`config.mk`:
```
export PLATFORM = asap7
export DESIGN_NAME = ram_sdp_clr
export DESIGN_NICKNAME = d
export VERILOG_FILES = /design/src/rtl/ram_pkg.sv /design/src/rtl/ram_clear_fsm.sv /design/src/rtl/ram_sdp_clr.sv
export SDC_FILE = /design/constraint.sdc
export NUM_CORES = 2
export LEC_CHECK = 0
export CORE_MARGIN = 2
export CORE_UTILIZATION = 25
export CORNER = TC
export DETAILED_ROUTE_END_ITERATION = 10
export DONT_BUFFER_PORTS = 1
export HOLD_SLACK_MARGIN = 10.0
export PLACE_DENSITY_LB_ADDON = 0.2
export SLEW_MARGIN = 20
export SYNTH_ARGS = -nofsm -noshare
export SYNTH_HDL_FRONTEND = slang
export SYNTH_SLANG_ARGS = --single-unit
```
`constraint.sdc`:
```
# times in ps, capacitances in fF
create_clock -name clk -period 850 [get_ports clk]
set_input_delay 85 -clock clk [delete_from_list [all_inputs] [get_ports clk]]
set_output_delay 85 -clock clk [all_outputs]
set_load 0.5 [all_outputs]
```
`src/rtl/ram_pkg.sv`:
```
// rtl/ram_pkg.sv - shared constants, clear-engine state type and helpers for ram_sdp_clr
package ram_pkg;

  localparam int RDW_OLD = 0;
  localparam int RDW_NEW = 1;

  typedef enum logic {
    CLEAR = 1'b0,
    IDLE  = 1'b1
  } clr_state_t;

  function automatic int byte_count(input int data_width);
    return data_width / 8;
  endfunction

endpackage

```
`src/rtl/ram_clear_fsm.sv`:
```
// rtl/ram_clear_fsm.sv - sweeps the array with zero writes after reset and on clear_req
module ram_clear_fsm
  import ram_pkg::*;
#(
  parameter int ADDR_WIDTH = 8
) (
  input  logic                  clk,
  input  logic                  rst,
  input  logic                  clear_req,
  output logic                  busy,
  output logic                  clr_we,
  output logic [ADDR_WIDTH-1:0] clr_address,
  output logic                  req_block
);

  localparam logic [ADDR_WIDTH-1:0] LAST_ADDR = '1;

  clr_state_t            state, state_nxt;
  logic [ADDR_WIDTH-1:0] cnt, cnt_nxt;

  always_ff @(posedge clk or posedge rst) begin
    if (rst) begin
      state <= CLEAR;
      cnt   <= '0;
    end else begin
      state <= state_nxt;
      cnt   <= cnt_nxt;
    end
  end

  // A request arriving mid-sweep is ignored; the sweep never restarts.
  always_comb begin
    state_nxt = state;
    cnt_nxt   = cnt;
    case (state)
      CLEAR: begin
        cnt_nxt = cnt + 1'b1;
        if (cnt == LAST_ADDR) state_nxt = IDLE;
      end
      IDLE: begin
        if (clear_req) begin
          state_nxt = CLEAR;
          cnt_nxt   = '0;
        end
      end
    endcase
  end

  assign busy        = (state == CLEAR);
  assign clr_we      = busy;
  assign clr_address = cnt;
  // The accepting edge of a clear also blocks user traffic.
  assign req_block   = busy | clear_req;

endmodule

```
`src/rtl/ram_sdp_clr.sv`:
```
// rtl/ram_sdp_clr.sv - simple-dual-port RAM with byte enables, RDW mode, 1/2-cycle read and clear engine
module ram_sdp_clr
  import ram_pkg::*;
#(
  parameter int DATA_WIDTH = 8,
  parameter int ADDR_WIDTH = 8,
  parameter int RD_LATENCY = 1,
  parameter int RDW_MODE   = 0
) (
  input  logic                    clk,
  input  logic                    rst,
  input  logic                    write_enable,
  input  logic [ADDR_WIDTH-1:0]   wr_address,
  input  logic [DATA_WIDTH-1:0]   data_in,
  input  logic [DATA_WIDTH/8-1:0] byte_en,
  input  logic                    rd_en,
  input  logic [ADDR_WIDTH-1:0]   rd_address,
  output logic [DATA_WIDTH-1:0]   data_out,
  output logic                    rd_valid,
  input  logic                    clear_req,
  output logic                    busy
);

  localparam int BYTES = byte_count(DATA_WIDTH);
  localparam int DEPTH = 2 ** ADDR_WIDTH;

  if (DATA_WIDTH <= 0 || DATA_WIDTH % 8 != 0) begin : g_bad_width
    $error("ram_sdp_clr: DATA_WIDTH must be a positive multiple of 8");
  end
  if (RD_LATENCY != 1 && RD_LATENCY != 2) begin : g_bad_latency
    $error("ram_sdp_clr: RD_LATENCY must be 1 or 2");
  end
  if (RDW_MODE != RDW_OLD && RDW_MODE != RDW_NEW) begin : g_bad_rdw
    $error("ram_sdp_clr: RDW_MODE must be 0 or 1");
  end

  logic [DATA_WIDTH-1:0] mem [DEPTH];

  logic                  clr_we;
  logic [ADDR_WIDTH-1:0] clr_address;
  logic                  req_block;
  logic                  wr_acc, rd_acc;
  logic [DATA_WIDTH-1:0] old_word, rdw_merged, rd_word;
  logic [DATA_WIDTH-1:0] s1_data;
  logic                  s1_valid;

  ram_clear_fsm #(
    .ADDR_WIDTH(ADDR_WIDTH)
  ) u_clear_fsm (
    .clk         (clk),
    .rst         (rst),
    .clear_req   (clear_req),
    .busy        (busy),
    .clr_we      (clr_we),
    .clr_address (clr_address),
    .req_block   (req_block)
  );

  assign wr_acc = write_enable & ~req_block;
  assign rd_acc = rd_en & ~req_block;

  // The array has no reset; the clear engine is the only way it gets zeroed.
  always_ff @(posedge clk) begin
    if (clr_we) begin
      mem[clr_address] <= '0;
    end else if (wr_acc) begin
      for (int i = 0; i < BYTES; i++) begin
        if (byte_en[i]) mem[wr_address][8*i +: 8] <= data_in[8*i +: 8];
      end
    end
  end

  assign old_word = mem[rd_address];

  always_comb begin
    rdw_merged = old_word;
    for (int i = 0; i < BYTES; i++) begin
      if (byte_en[i]) rdw_merged[8*i +: 8] = data_in[8*i +: 8];
    end
  end

  assign rd_word = (RDW_MODE == RDW_NEW && wr_acc && wr_address == rd_address)
                   ? rdw_merged : old_word;

  always_ff @(posedge clk or posedge rst) begin
    if (rst) begin
      s1_valid <= 1'b0;
      s1_data  <= '0;
    end else begin
      s1_valid <= rd_acc;
      if (rd_acc) s1_data <= rd_word;
    end
  end

  if (RD_LATENCY == 2) begin : g_lat2
    logic [DATA_WIDTH-1:0] s2_data;
    logic                  s2_valid;

    always_ff @(posedge clk or posedge rst) begin
      if (rst) begin
        s2_valid <= 1'b0;
        s2_data  <= '0;
      end else begin
        s2_valid <= s1_valid;
        if (s1_valid) s2_data <= s1_data;
      end
    end

    assign data_out = s2_data;
    assign rd_valid = s2_valid;
  end else begin : g_lat1
    assign data_out = s1_data;
    assign rd_valid = s1_valid;
  end

endmodule

```
`asap7_excerpts/config.mk`:
```
# Excerpt of asap7/config.mk
# The design's config.mk overrides what is set with ?=.
export DONT_USE_CELLS          = *x1p*_ASAP7* *xp*_ASAP7*
export DONT_USE_CELLS          += SDF* ICG*
export MIN_ROUTING_LAYER       ?= M2
export MIN_CLK_ROUTING_LAYER   ?= M4
export MAX_ROUTING_LAYER       ?= M7
```
`asap7_excerpts/tech.lef`:
```
# Excerpt of asap7/lef/asap7_tech_1x_201209.lef
LAYER M1
  TYPE ROUTING ;
  DIRECTION VERTICAL ;
  PITCH 0.036 ;
  WIDTH 0.018 ;
END M1
LAYER M2
  TYPE ROUTING ;
  DIRECTION HORIZONTAL ;
  WIDTH 0.018 ;
  PITCH 0.045 0.036 ;
END M2
LAYER M3
  TYPE ROUTING ;
  DIRECTION VERTICAL ;
  PITCH 0.036 ;
  WIDTH 0.018 ;
END M3
LAYER M4
  TYPE ROUTING ;
  DIRECTION HORIZONTAL ;
  PITCH 0.048 ;
  WIDTH 0.024 ;
END M4
LAYER M5
  TYPE ROUTING ;
  DIRECTION VERTICAL ;
  PITCH 0.048 ;
  WIDTH 0.024 ;
END M5
LAYER M6
  TYPE ROUTING ;
  DIRECTION HORIZONTAL ;
  PITCH 0.064 ;
  WIDTH 0.032 ;
END M6
LAYER M7
  TYPE ROUTING ;
  DIRECTION VERTICAL ;
  PITCH 0.064 ;
  WIDTH 0.032 ;
  TYPE ROUTING ;
  DIRECTION VERTICAL ;
END M7
# Excerpt of asap7/lef/asap7sc7p5t_28_R_1x_220121a.lef
SITE asap7sc7p5t
  CLASS CORE ;
  SIZE 0.054 BY 0.270 ;
END asap7sc7p5t
```
`asap7_excerpts/setRC.tcl`:
```
# Excerpt of asap7/setRC.tcl
# kohm/um and fF/um, for estimates until the routed wires are extracted.
set_layer_rc -layer M2 -resistance 4.62311E-02 -capacitance 1.84542E-01
set_layer_rc -layer M3 -resistance 3.63251E-02 -capacitance 1.53955E-01
set_layer_rc -layer M4 -resistance 2.03083E-02 -capacitance 1.89434E-01
set_layer_rc -layer M5 -resistance 1.93005E-02 -capacitance 1.71593E-01
set_layer_rc -layer M6 -resistance 1.18619E-02 -capacitance 1.76146E-01
set_layer_rc -layer M7 -resistance 1.25311E-02 -capacitance 1.47030E-01
set_wire_rc -signal -resistance 3.23151E-02 -capacitance 1.73323E-01
set_wire_rc -clock -resistance 5.13971E-02 -capacitance 1.44549E-01
```
`asap7_excerpts/cells.lib`:
```
/* Parts of the Liberty data used for synthesis and timing (excerpt, values as in the source).
   Cells: for some kinds of gate, the type with the most total area after synthesis. Some cells of
   the worst setup path after synthesis are included. Some of that path's arcs have their delay
   table, in full. Further tables are examples, with their first few index points only. All files
   have the units and conditions of the first. Other cells, attributes and tables are omitted. */
/* asap7/lib/NLDM/asap7sc7p5t_AO_RVT_TT_nldm_211120.lib.gz */
library (asap7sc7p5t_AO_RVT_TT_nldm_211120) {
  delay_model : table_lookup;
  capacitive_load_unit (1,ff);
  leakage_power_unit : "1pW";
  time_unit : "1ps";
  voltage_unit : "1V";
  nom_temperature : 25;
  nom_voltage : 0.7;
  operating_conditions (PVT_0P7V_25C) {
    process : 1;
    temperature : 25;
    voltage : 0.7;
  }
  lu_table_template (delay_template_7x7_x1) {
    variable_1 : input_net_transition;
    variable_2 : total_output_net_capacitance;
  }
  cell (AO21x1_ASAP7_75t_R) {
    area : 0.08748;
    leakage_power () {
      value : 121.333;
    }
    pin (Y) {
      direction : output;
      function : "(A1 * A2) + (B)";
      timing () {
        related_pin : "A1";
        timing_sense : positive_unate;
        timing_type : combinational;
        cell_fall (delay_template_7x7_x1) {
          index_1 ("5, 10, 20, 40, 80, 160, 320");
          index_2 ("0.72, 1.44, 2.88, 5.76, 11.52, 23.04, 46.08");
          values ( \
            "19.7031, 22.7409, 27.9998, 37.6705, 56.4655, 93.8288, 168.438", \
            "21.1685, 24.2102, 29.479, 39.152, 57.9507, 95.3155, 169.927", \
            "24.4273, 27.4572, 32.7291, 42.4191, 61.2048, 98.5724, 173.187", \
            "29.9196, 33.0527, 38.3962, 48.1216, 66.9248, 104.294, 178.916", \
            "37.4254, 40.6912, 46.1233, 55.9614, 74.99, 112.415, 187.007", \
            "47.9508, 51.4268, 57.055, 66.9553, 86.0345, 123.617, 198.318", \
            "62.997, 66.9094, 72.9047, 83.1086, 101.932, 139.464, 214.216" \
          );
        }
      }
    }
    pin (A1) {
      direction : input;
      capacitance : 0.556025;
      rise_capacitance : 0.556025;
      fall_capacitance : 0.547479;
    }
    pin (A2) {
      direction : input;
      capacitance : 0.57002;
      rise_capacitance : 0.57002;
      fall_capacitance : 0.56961;
    }
    pin (B) {
      direction : input;
      capacitance : 0.570737;
      rise_capacitance : 0.56451;
      fall_capacitance : 0.570737;
    }
  }
}
/* asap7/lib/NLDM/asap7sc7p5t_SEQ_RVT_TT_nldm_220123.lib */
library (asap7sc7p5t_SEQ_RVT_TT_nldm_220123) {
  power_lut_template (passive_power_template_7x1) {
    variable_1 : input_transition_time;
  }
  cell (DFFHQNx1_ASAP7_75t_R) {
    area : 0.2916;
    leakage_power () {
      value : 229.737;
    }
    pin (QN) {
      direction : output;
      function : "IQN";
    }
    pin (CLK) {
      direction : input;
      capacitance : 0.474736;
      rise_capacitance : 0.474467;
      fall_capacitance : 0.474736;
      internal_power () {
        when : "(!D * !QN)";
        fall_power (passive_power_template_7x1) {
          index_1 ("5, 10, 20");
          values ( \
            "0.573837, 0.570405, 0.564506" \
          );
        }
      }
    }
    pin (D) {
      direction : input;
      capacitance : 0.558822;
      rise_capacitance : 0.558822;
      fall_capacitance : 0.555706;
    }
    ff (IQN,IQNN) {
      clocked_on : "CLK";
      next_state : "!D";
    }
  }
}
/* asap7/lib/NLDM/asap7sc7p5t_SIMPLE_RVT_TT_nldm_211120.lib.gz */
library (asap7sc7p5t_SIMPLE_RVT_TT_nldm_211120) {
  lu_table_template (delay_template_7x7_x1) {
    variable_1 : input_net_transition;
    variable_2 : total_output_net_capacitance;
  }
  cell (NOR2x1_ASAP7_75t_R) {
    area : 0.08748;
    leakage_power () {
      value : 82.0628;
    }
    pin (Y) {
      direction : output;
      function : "(!A * !B)";
    }
    pin (A) {
      direction : input;
      capacitance : 1.00136;
      rise_capacitance : 0.963743;
      fall_capacitance : 1.00136;
    }
    pin (B) {
      direction : input;
      capacitance : 1.01718;
      rise_capacitance : 1.01718;
      fall_capacitance : 1.01471;
    }
  }
  cell (OR3x1_ASAP7_75t_R) {
    area : 0.08748;
    pin (Y) {
      direction : output;
      function : "(A) + (B) + (C)";
      timing () {
        related_pin : "B";
        timing_sense : positive_unate;
        timing_type : combinational;
        cell_fall (delay_template_7x7_x1) {
          index_1 ("5, 10, 20, 40, 80, 160, 320");
          index_2 ("0.72, 1.44, 2.88, 5.76, 11.52, 23.04, 46.08");
          values ( \
            "27.4302, 31.0292, 36.947, 47.2419, 66.3424, 103.807, 178.462", \
            "28.5706, 32.1562, 38.094, 48.3869, 67.5059, 104.964, 179.622", \
            "30.9661, 34.5532, 40.4876, 50.7821, 69.9154, 107.366, 182.025", \
            "35.4464, 39.0772, 45.0603, 55.3883, 74.5117, 111.955, 186.613", \
            "42.1911, 46.0072, 52.2006, 62.8343, 82.1971, 119.682, 194.327", \
            "52.2049, 56.285, 62.7755, 73.5906, 93.0974, 131.046, 205.641", \
            "67.7803, 72.1708, 79.2073, 90.3937, 110.074, 147.822, 223.104" \
          );
        }
      }
    }
    pin (A) {
      direction : input;
      capacitance : 0.591509;
      rise_capacitance : 0.591509;
      fall_capacitance : 0.589412;
    }
    pin (B) {
      direction : input;
      capacitance : 0.553062;
      rise_capacitance : 0.541743;
      fall_capacitance : 0.553062;
    }
    pin (C) {
      direction : input;
      capacitance : 0.553348;
      rise_capacitance : 0.540973;
      fall_capacitance : 0.553348;
    }
  }
}
```
# ---- Word level (Yosys, flattened, before mapping)
# Memories as Yosys holds them, arrays and structs flattened. A register that Yosys moved wholly into a read port is not among the register bits.
# Index checks and enable logic that the tools add are counted.
dict set report op_classes {
  n_reduce_logical 1
  bitwise_logic 5
  eq_ne 2
  add_sub_neg 1
  n_mux 13
}
# operator count
set op_table {}
lappend op_table {{8-bit 2-to-1 mux} 3}
lappend op_table {{8-bit case mux with 2 select lines} 1}
lappend op_table {{8-bit by 1-bit adder with 8-bit output, second input constant} 1}
lappend op_table {{8-bit == test, second input constant} 1}
lappend op_table {{1-bit 2-to-1 mux} 8}
lappend op_table {{8-bit OR reduction} 1}
lappend op_table {{1-bit AND} 2}
lappend op_table {{2-bit != test, second input constant} 1}
lappend op_table {{1-bit NOT} 2}
lappend op_table {{1-bit case mux with 2 select lines} 1}
lappend op_table {{1-bit OR} 1}
dict set report word_totals {
  memories 1
  out_inout_bits 10
  inputBits 30
  ramBits 2048
  wordCells 26
  ff_bits 10
}
# name depth word_bits read_ports rd_clocked_by_memory_dff write_ports line_no
set memory_table {}
lappend memory_table {mem 256 8 1 1 1 ram_sdp_clr.sv:37} ;# logic [DATA_WIDTH-1:0] mem [DEPTH];

# ---- Depth between registers and ports, before layout
dict set report logic_depth {
  word_depth 9
  ltp_mapped 12
  mapped_depth_nobuf 8
}

# ---- By module
# A second synthesis with hierarchy kept.
dict set report hier_totals {
  cells_unflattened 11093
  area_unflattened_um2 1417.191
}
# mod seq_area_each_um2 instances cells_each area_per_inst_um2
set modules_own_cells {}
lappend modules_own_cells {ram_sdp_clr 600.609 1 11038 1409.740}
lappend modules_own_cells {ram_clear_fsm 3.412 1 55 7.450}

# ---- Worst setup path after synthesis
# No wires, ideal clock.
dict set report synth_path {
  kind {input -> register}
  from {input rd_address[1]}
  to {register s1_data[6] (netlist: data_out[6]), read port of mem}
  setup_time_ps 8.5
  arrival_ps 396.6
  slack_ps 444.8
  stages 11
  n_path_buf 4
  required_ps 841.5
  cell_sequence {BUFx4f > BUFx6f > BUFx4f > BUFx2 > OA211x2 > OR3x1 > AO21x1 > AO32x1 > OA211x2 > OR3x1 > OA211x2}
}
# item line_no
set synth_lines {}
lappend synth_lines {{start: declaration} ram_sdp_clr.sv:17} ;# input logic [ADDR_WIDTH-1:0] rd_address,
lappend synth_lines {{end: declaration} ram_sdp_clr.sv:44} ;# logic [DATA_WIDTH-1:0] s1_data;

# ---- Use of the excerpt's cells after synthesis
# lib_cell count area_um2
set synth_cells_by_type {}
lappend synth_cells_by_type {DFFHQNx1 2048 597.197}
lappend synth_cells_by_type {AO21x1 2074 181.434}
lappend synth_cells_by_type {NOR2x1 2070 181.084}
lappend synth_cells_by_type {OR3x1 39 3.412}
lappend synth_cells_by_type {{types not in the excerpt (38)} 4381 455.756}
lappend synth_cells_by_type {total 10612 1418.882}

# ---- Worst setup path after synthesis, arc by arc
# No wires, ideal clock.
dict set report synth_path_start {
  kind {input -> register}
  input_arrival_ps 85.0
}
# lib_cell pins edge_in_out input_transition_ps fanout output_load_fF arc_delay_ps
set synth_path_arcs {}
lappend synth_path_arcs {BUFx4f A->Y fall->fall 0.0 7 5.50 18.6}
lappend synth_path_arcs {BUFx6f A->Y fall->fall 13.9 10 6.29 21.7}
lappend synth_path_arcs {BUFx4f A->Y fall->fall 11.9 10 8.63 25.6}
lappend synth_path_arcs {BUFx2 A->Y fall->fall 19.0 10 6.80 33.4}
lappend synth_path_arcs {OA211x2 A2->Y fall->fall 27.1 1 0.55 35.7}
lappend synth_path_arcs {OR3x1 C->Y fall->fall 12.5 1 0.55 28.7}
lappend synth_path_arcs {AO21x1 A1->Y fall->fall 11.4 1 0.46 20.5}
lappend synth_path_arcs {AO32x1 A3->Y fall->fall 8.4 1 0.39 29.2}
lappend synth_path_arcs {OA211x2 B->Y fall->fall 9.8 1 0.55 34.3}
lappend synth_path_arcs {OR3x1 B->Y fall->fall 12.5 1 0.40 27.6}
lappend synth_path_arcs {OA211x2 C->Y fall->fall 10.4 1 0.56 36.3}
dict set report synth_capture {
  arrival_ps 396.6
  required_ps 841.5
  slack_ps 444.8
}

==> flow_summary.json <==
{
  "grtUsageTotal": 0.0753,
  "worst_setup_path_end_kind": "flip-flop",
  "routed_wirelength_um": 41500,
  "holdPathEnd": "mem[236][1]$_DFFE_PP_",
  "worstHoldStart": "data_in[1]",
  "ys_async_sr_fraction": 0.00871,
  "cts.sinks": 2066,
  "critical_path.startpoint": "rd_address[1]",
  "share_clk_of_total_power": 0.235,
  "ant_nets": 0,
  "ir_worst_vdd_v": 0.00253,
  "detailroute.via_count": 94900,
  "postLayoutSetupSlackWorst_ps": 107,
  "status": "finished with violations",
  "failed_checks": "slew limit",
  "grt_pass1_wl_um": 57200,
  "whs_path_depth": 2,
  "ys_types": 42,
  "insertedDiodeCount": 0,
  "postSynthRegisterBits": 2066,
  "ys.warnings.count": 1,
  "gr-total-overflow": 0,
  "switching_power_uw": 3280,
  "seq_area_frac_synth": 0.426,
  "place_hpwl_um": 25600,
  "clkSlewWorstSetupHoldPaths_ps": 17,
  "die_w_um": 79.3,
  "fp.coreArea_um2": 5650,
  "synth_area_um2": 1420,
  "whs_ps": 37.6,
  "fin_crit_ps": 743,
  "cts-buffers-inserted": 121,
  "layout.cells.most_common_list": "AO21x1_ASAP7_75t_R (2074), NOR2x1_ASAP7_75t_R (2070), DFFHQNx1_ASAP7_75t_R (2048)",
  "route.detailed.drc": 0,
  "worstSkewPairLatency_ps": 135,
  "cellLeakagePower_uw": 1.24,
  "most_common_library_cell_in_the_layout_ignoring_fill_and_taps": "AO21x1_ASAP7_75t_R",
  "timing.final.crit_share": 0.875,
  "drv.max_cap_violation_count": 0,
  "ys_dominant_reg_cell": "DFFHQNx1_ASAP7_75t_R",
  "power.total_uw": 11700,
  "clockBufferDepth": 4,
  "netlist_instances": 10600,
  "synthesis.area_per_instance_um2": 0.134,
  "cts_tree": "done",
  "cp_data_required_time_ps": 956,
  "h_tree_level_count": 3,
  "vias_per_cell": 8.56,
  "rsz_0062_raised_after_global_routing": "false",
  "design.die.area_um2": 6290,
  "max_clock_freq_mhz": 1350,
  "drive_gt1_frac": 0.234,
  "largest_net_degree_at_the_start_of_global_routing": 169,
  "drt-initial-drc-count": 1959,
  "reg2regPathDepth": 11,
  "final_net_count": 10000,
  "dr.pass1.iters": 6,
  "r2r_slack_ps": 223,
  "placement.io_buffers": 0,
  "setup_viol": 0,
  "report.final.hold_viol_count": 0,
  "pin_count": 40,
  "num_rows": 278,
  "initial_utilization": 0.251,
  "r2r_end": "mem[45][4]$_DFFE_PP_",
  "timing.setup.tns_ps": 0,
  "power_density_nw_per_um2": 8020,
  "gp_congestion": 0.571,
  "detailedPlace.worstSlack_ps": 153,
  "post-route-cell-area_um2": 1460,
  "area_delta_synth_final_pct": 2.75,
  "cellInternalPower_uw": 8410,
  "timing.clock.skew_ps": 17.3,
  "sequentialPowerShare": 0.486,
  "drv_slew": 27,
  "clock_root_buffer": "BUFx16f_ASAP7_75t_R",
  "first_global_vias": 80800,
  "worst_ep_arrival_time_ps": 849,
  "max-slew-margin-rel": -0.265,
  "placed_area_um2": 1390,
  "critical_path.reg2reg.startpoint": "u_clear_fsm.state$_DFF_PP0_",
  "power.share.switching": 0.281,
  "worstPathMaxFanout": 120,
  "hold_path_class": "in2reg",
  "fp.dieH_um": 79.3,
  "worst_slew_pin_slew_ps": 405,
  "routedWlPerCell_um": 3.74,
  "p_comb_frac": 0.279,
  "startpoint_type": "input port",
  "crit_type": "in2reg"
}
## how the worst max path moves through the flow
stage | end | cells after the start
after floorplan | data_out[6]$_DFFE_PP0P_ | 11
after global placement | data_out[6]$_DFFE_PP0P_ | 11
after detailed placement | data_out[6]$_DFFE_PP0P_ | 11
after CTS | mem[31][2]$_DFFE_PP_ | 10
after global routing | data_out[7]$_DFFE_PP0P_ | 12
final | data_out[7]$_DFFE_PP0P_ | 12
## per-stage QoR
step / util / std cells
after global placement: 0.245 / 10800
after floorplan: - / 10600
final: 0.258 / 11100
after CTS: 0.257 / 11100
after detailed placement: 0.245 / 10800
after global routing: 0.258 / 11100
## power groups by stage
| stage | clock network, uW | registers [uW] | logic (uW) |
|---|---|---|---|
| 3_5_place_dp | 0 | 5790 | 3230 |
| 6_report | 2740 | 5690 | 3260 |
| 4_1_cts | 2770 | 5690 | 3260 |
| 2_1_floorplan | 0 | 5710 | 2930 |
| 5_1_grt | 2860 | 5740 | 3420 |
| 3_3_place_gp | 0 | 5790 | 3220 |
## area by class of cell
cell class                 count  area, um^2
clock buffer                 196        63.8
tap                          976        28.5
sequential                  2066         604
tie                           18       0.787
timing repair buffer         204        27.8
fill                       23300        4190
inverter                     319        14.3
clock inverter                20        2.01
multi-input combinational   7284         717
## critical path, stage by stage
cell                  delay (ps)
BUFx24_ASAP7_75t_R            34
BUFx24_ASAP7_75t_R            54
BUFx24_ASAP7_75t_R            69
BUFx24_ASAP7_75t_R            29
BUFx24_ASAP7_75t_R            64
OA211x2_ASAP7_75t_R          112
AOI211x1_ASAP7_75t_R          20
OA221x2_ASAP7_75t_R           30
AO21x1_ASAP7_75t_R            24
OA21x2_ASAP7_75t_R            29
AO221x1_ASAP7_75t_R           37
OA211x2_ASAP7_75t_R           31
## synth_stat cells, drive strengths merged (25+ instances only)
cell,count,area [um^2]
AO21,2377,212
OR4,67,6.84
OA211,532,62.1
INV,319,14.0
AO221,79,11.5
BUF,942,84.1
NAND2,556,50.4
AO33,56,8.16
NOR2,2286,213
AOI211,217,38.0
OA221,34,7.93
OR2,415,36.3
AO32,25,2.96
AND3,34,2.99
DFFHQN,2048,597
OR3,39,3.41
AND2,281,25.7
OAI21,202,23.6
OA33,62,9.04
## metal layers
layer / share of wire / vias to the layer above / routed length, um / GRT usage
M1: - / 34700 / - / -
M2: 0.44 / 55500 / 18200 / 0.188
M3: 0.48 / 4440 / 19900 / 0.153
M4: 0.066 / 317 / 2740 / 0.0137
M5: 0.017 / 2 / 687 / 0.00929
M6: 0 / 0 / 0 / 0
M7: 0 / - / 0 / 0
## cell families after synthesis
logic type,after synthesis,share of synthesized area
xor+xnor,3,0.000339
other cells,1,0.0000308
compound gates,3599,0.266
flops,2066,0.426
simple gates,3682,0.239
buf+inv,1261,0.0691
## state kept, by name, indices dropped and copies added, names as in the netlist
name                     cells
u_clear_fsm.clr_address      8
u_clear_fsm.state            1
mem                       2048
rd_valid                     1
data_out                     8
## timing repair
action,4_1_cts,5_1_grt
hold buffers,27,0
resized for setup,0,0
setup buffers,0,0
hold endpoints to repair,67,0
No activity file was read; power rests on OpenSTA's default activity.
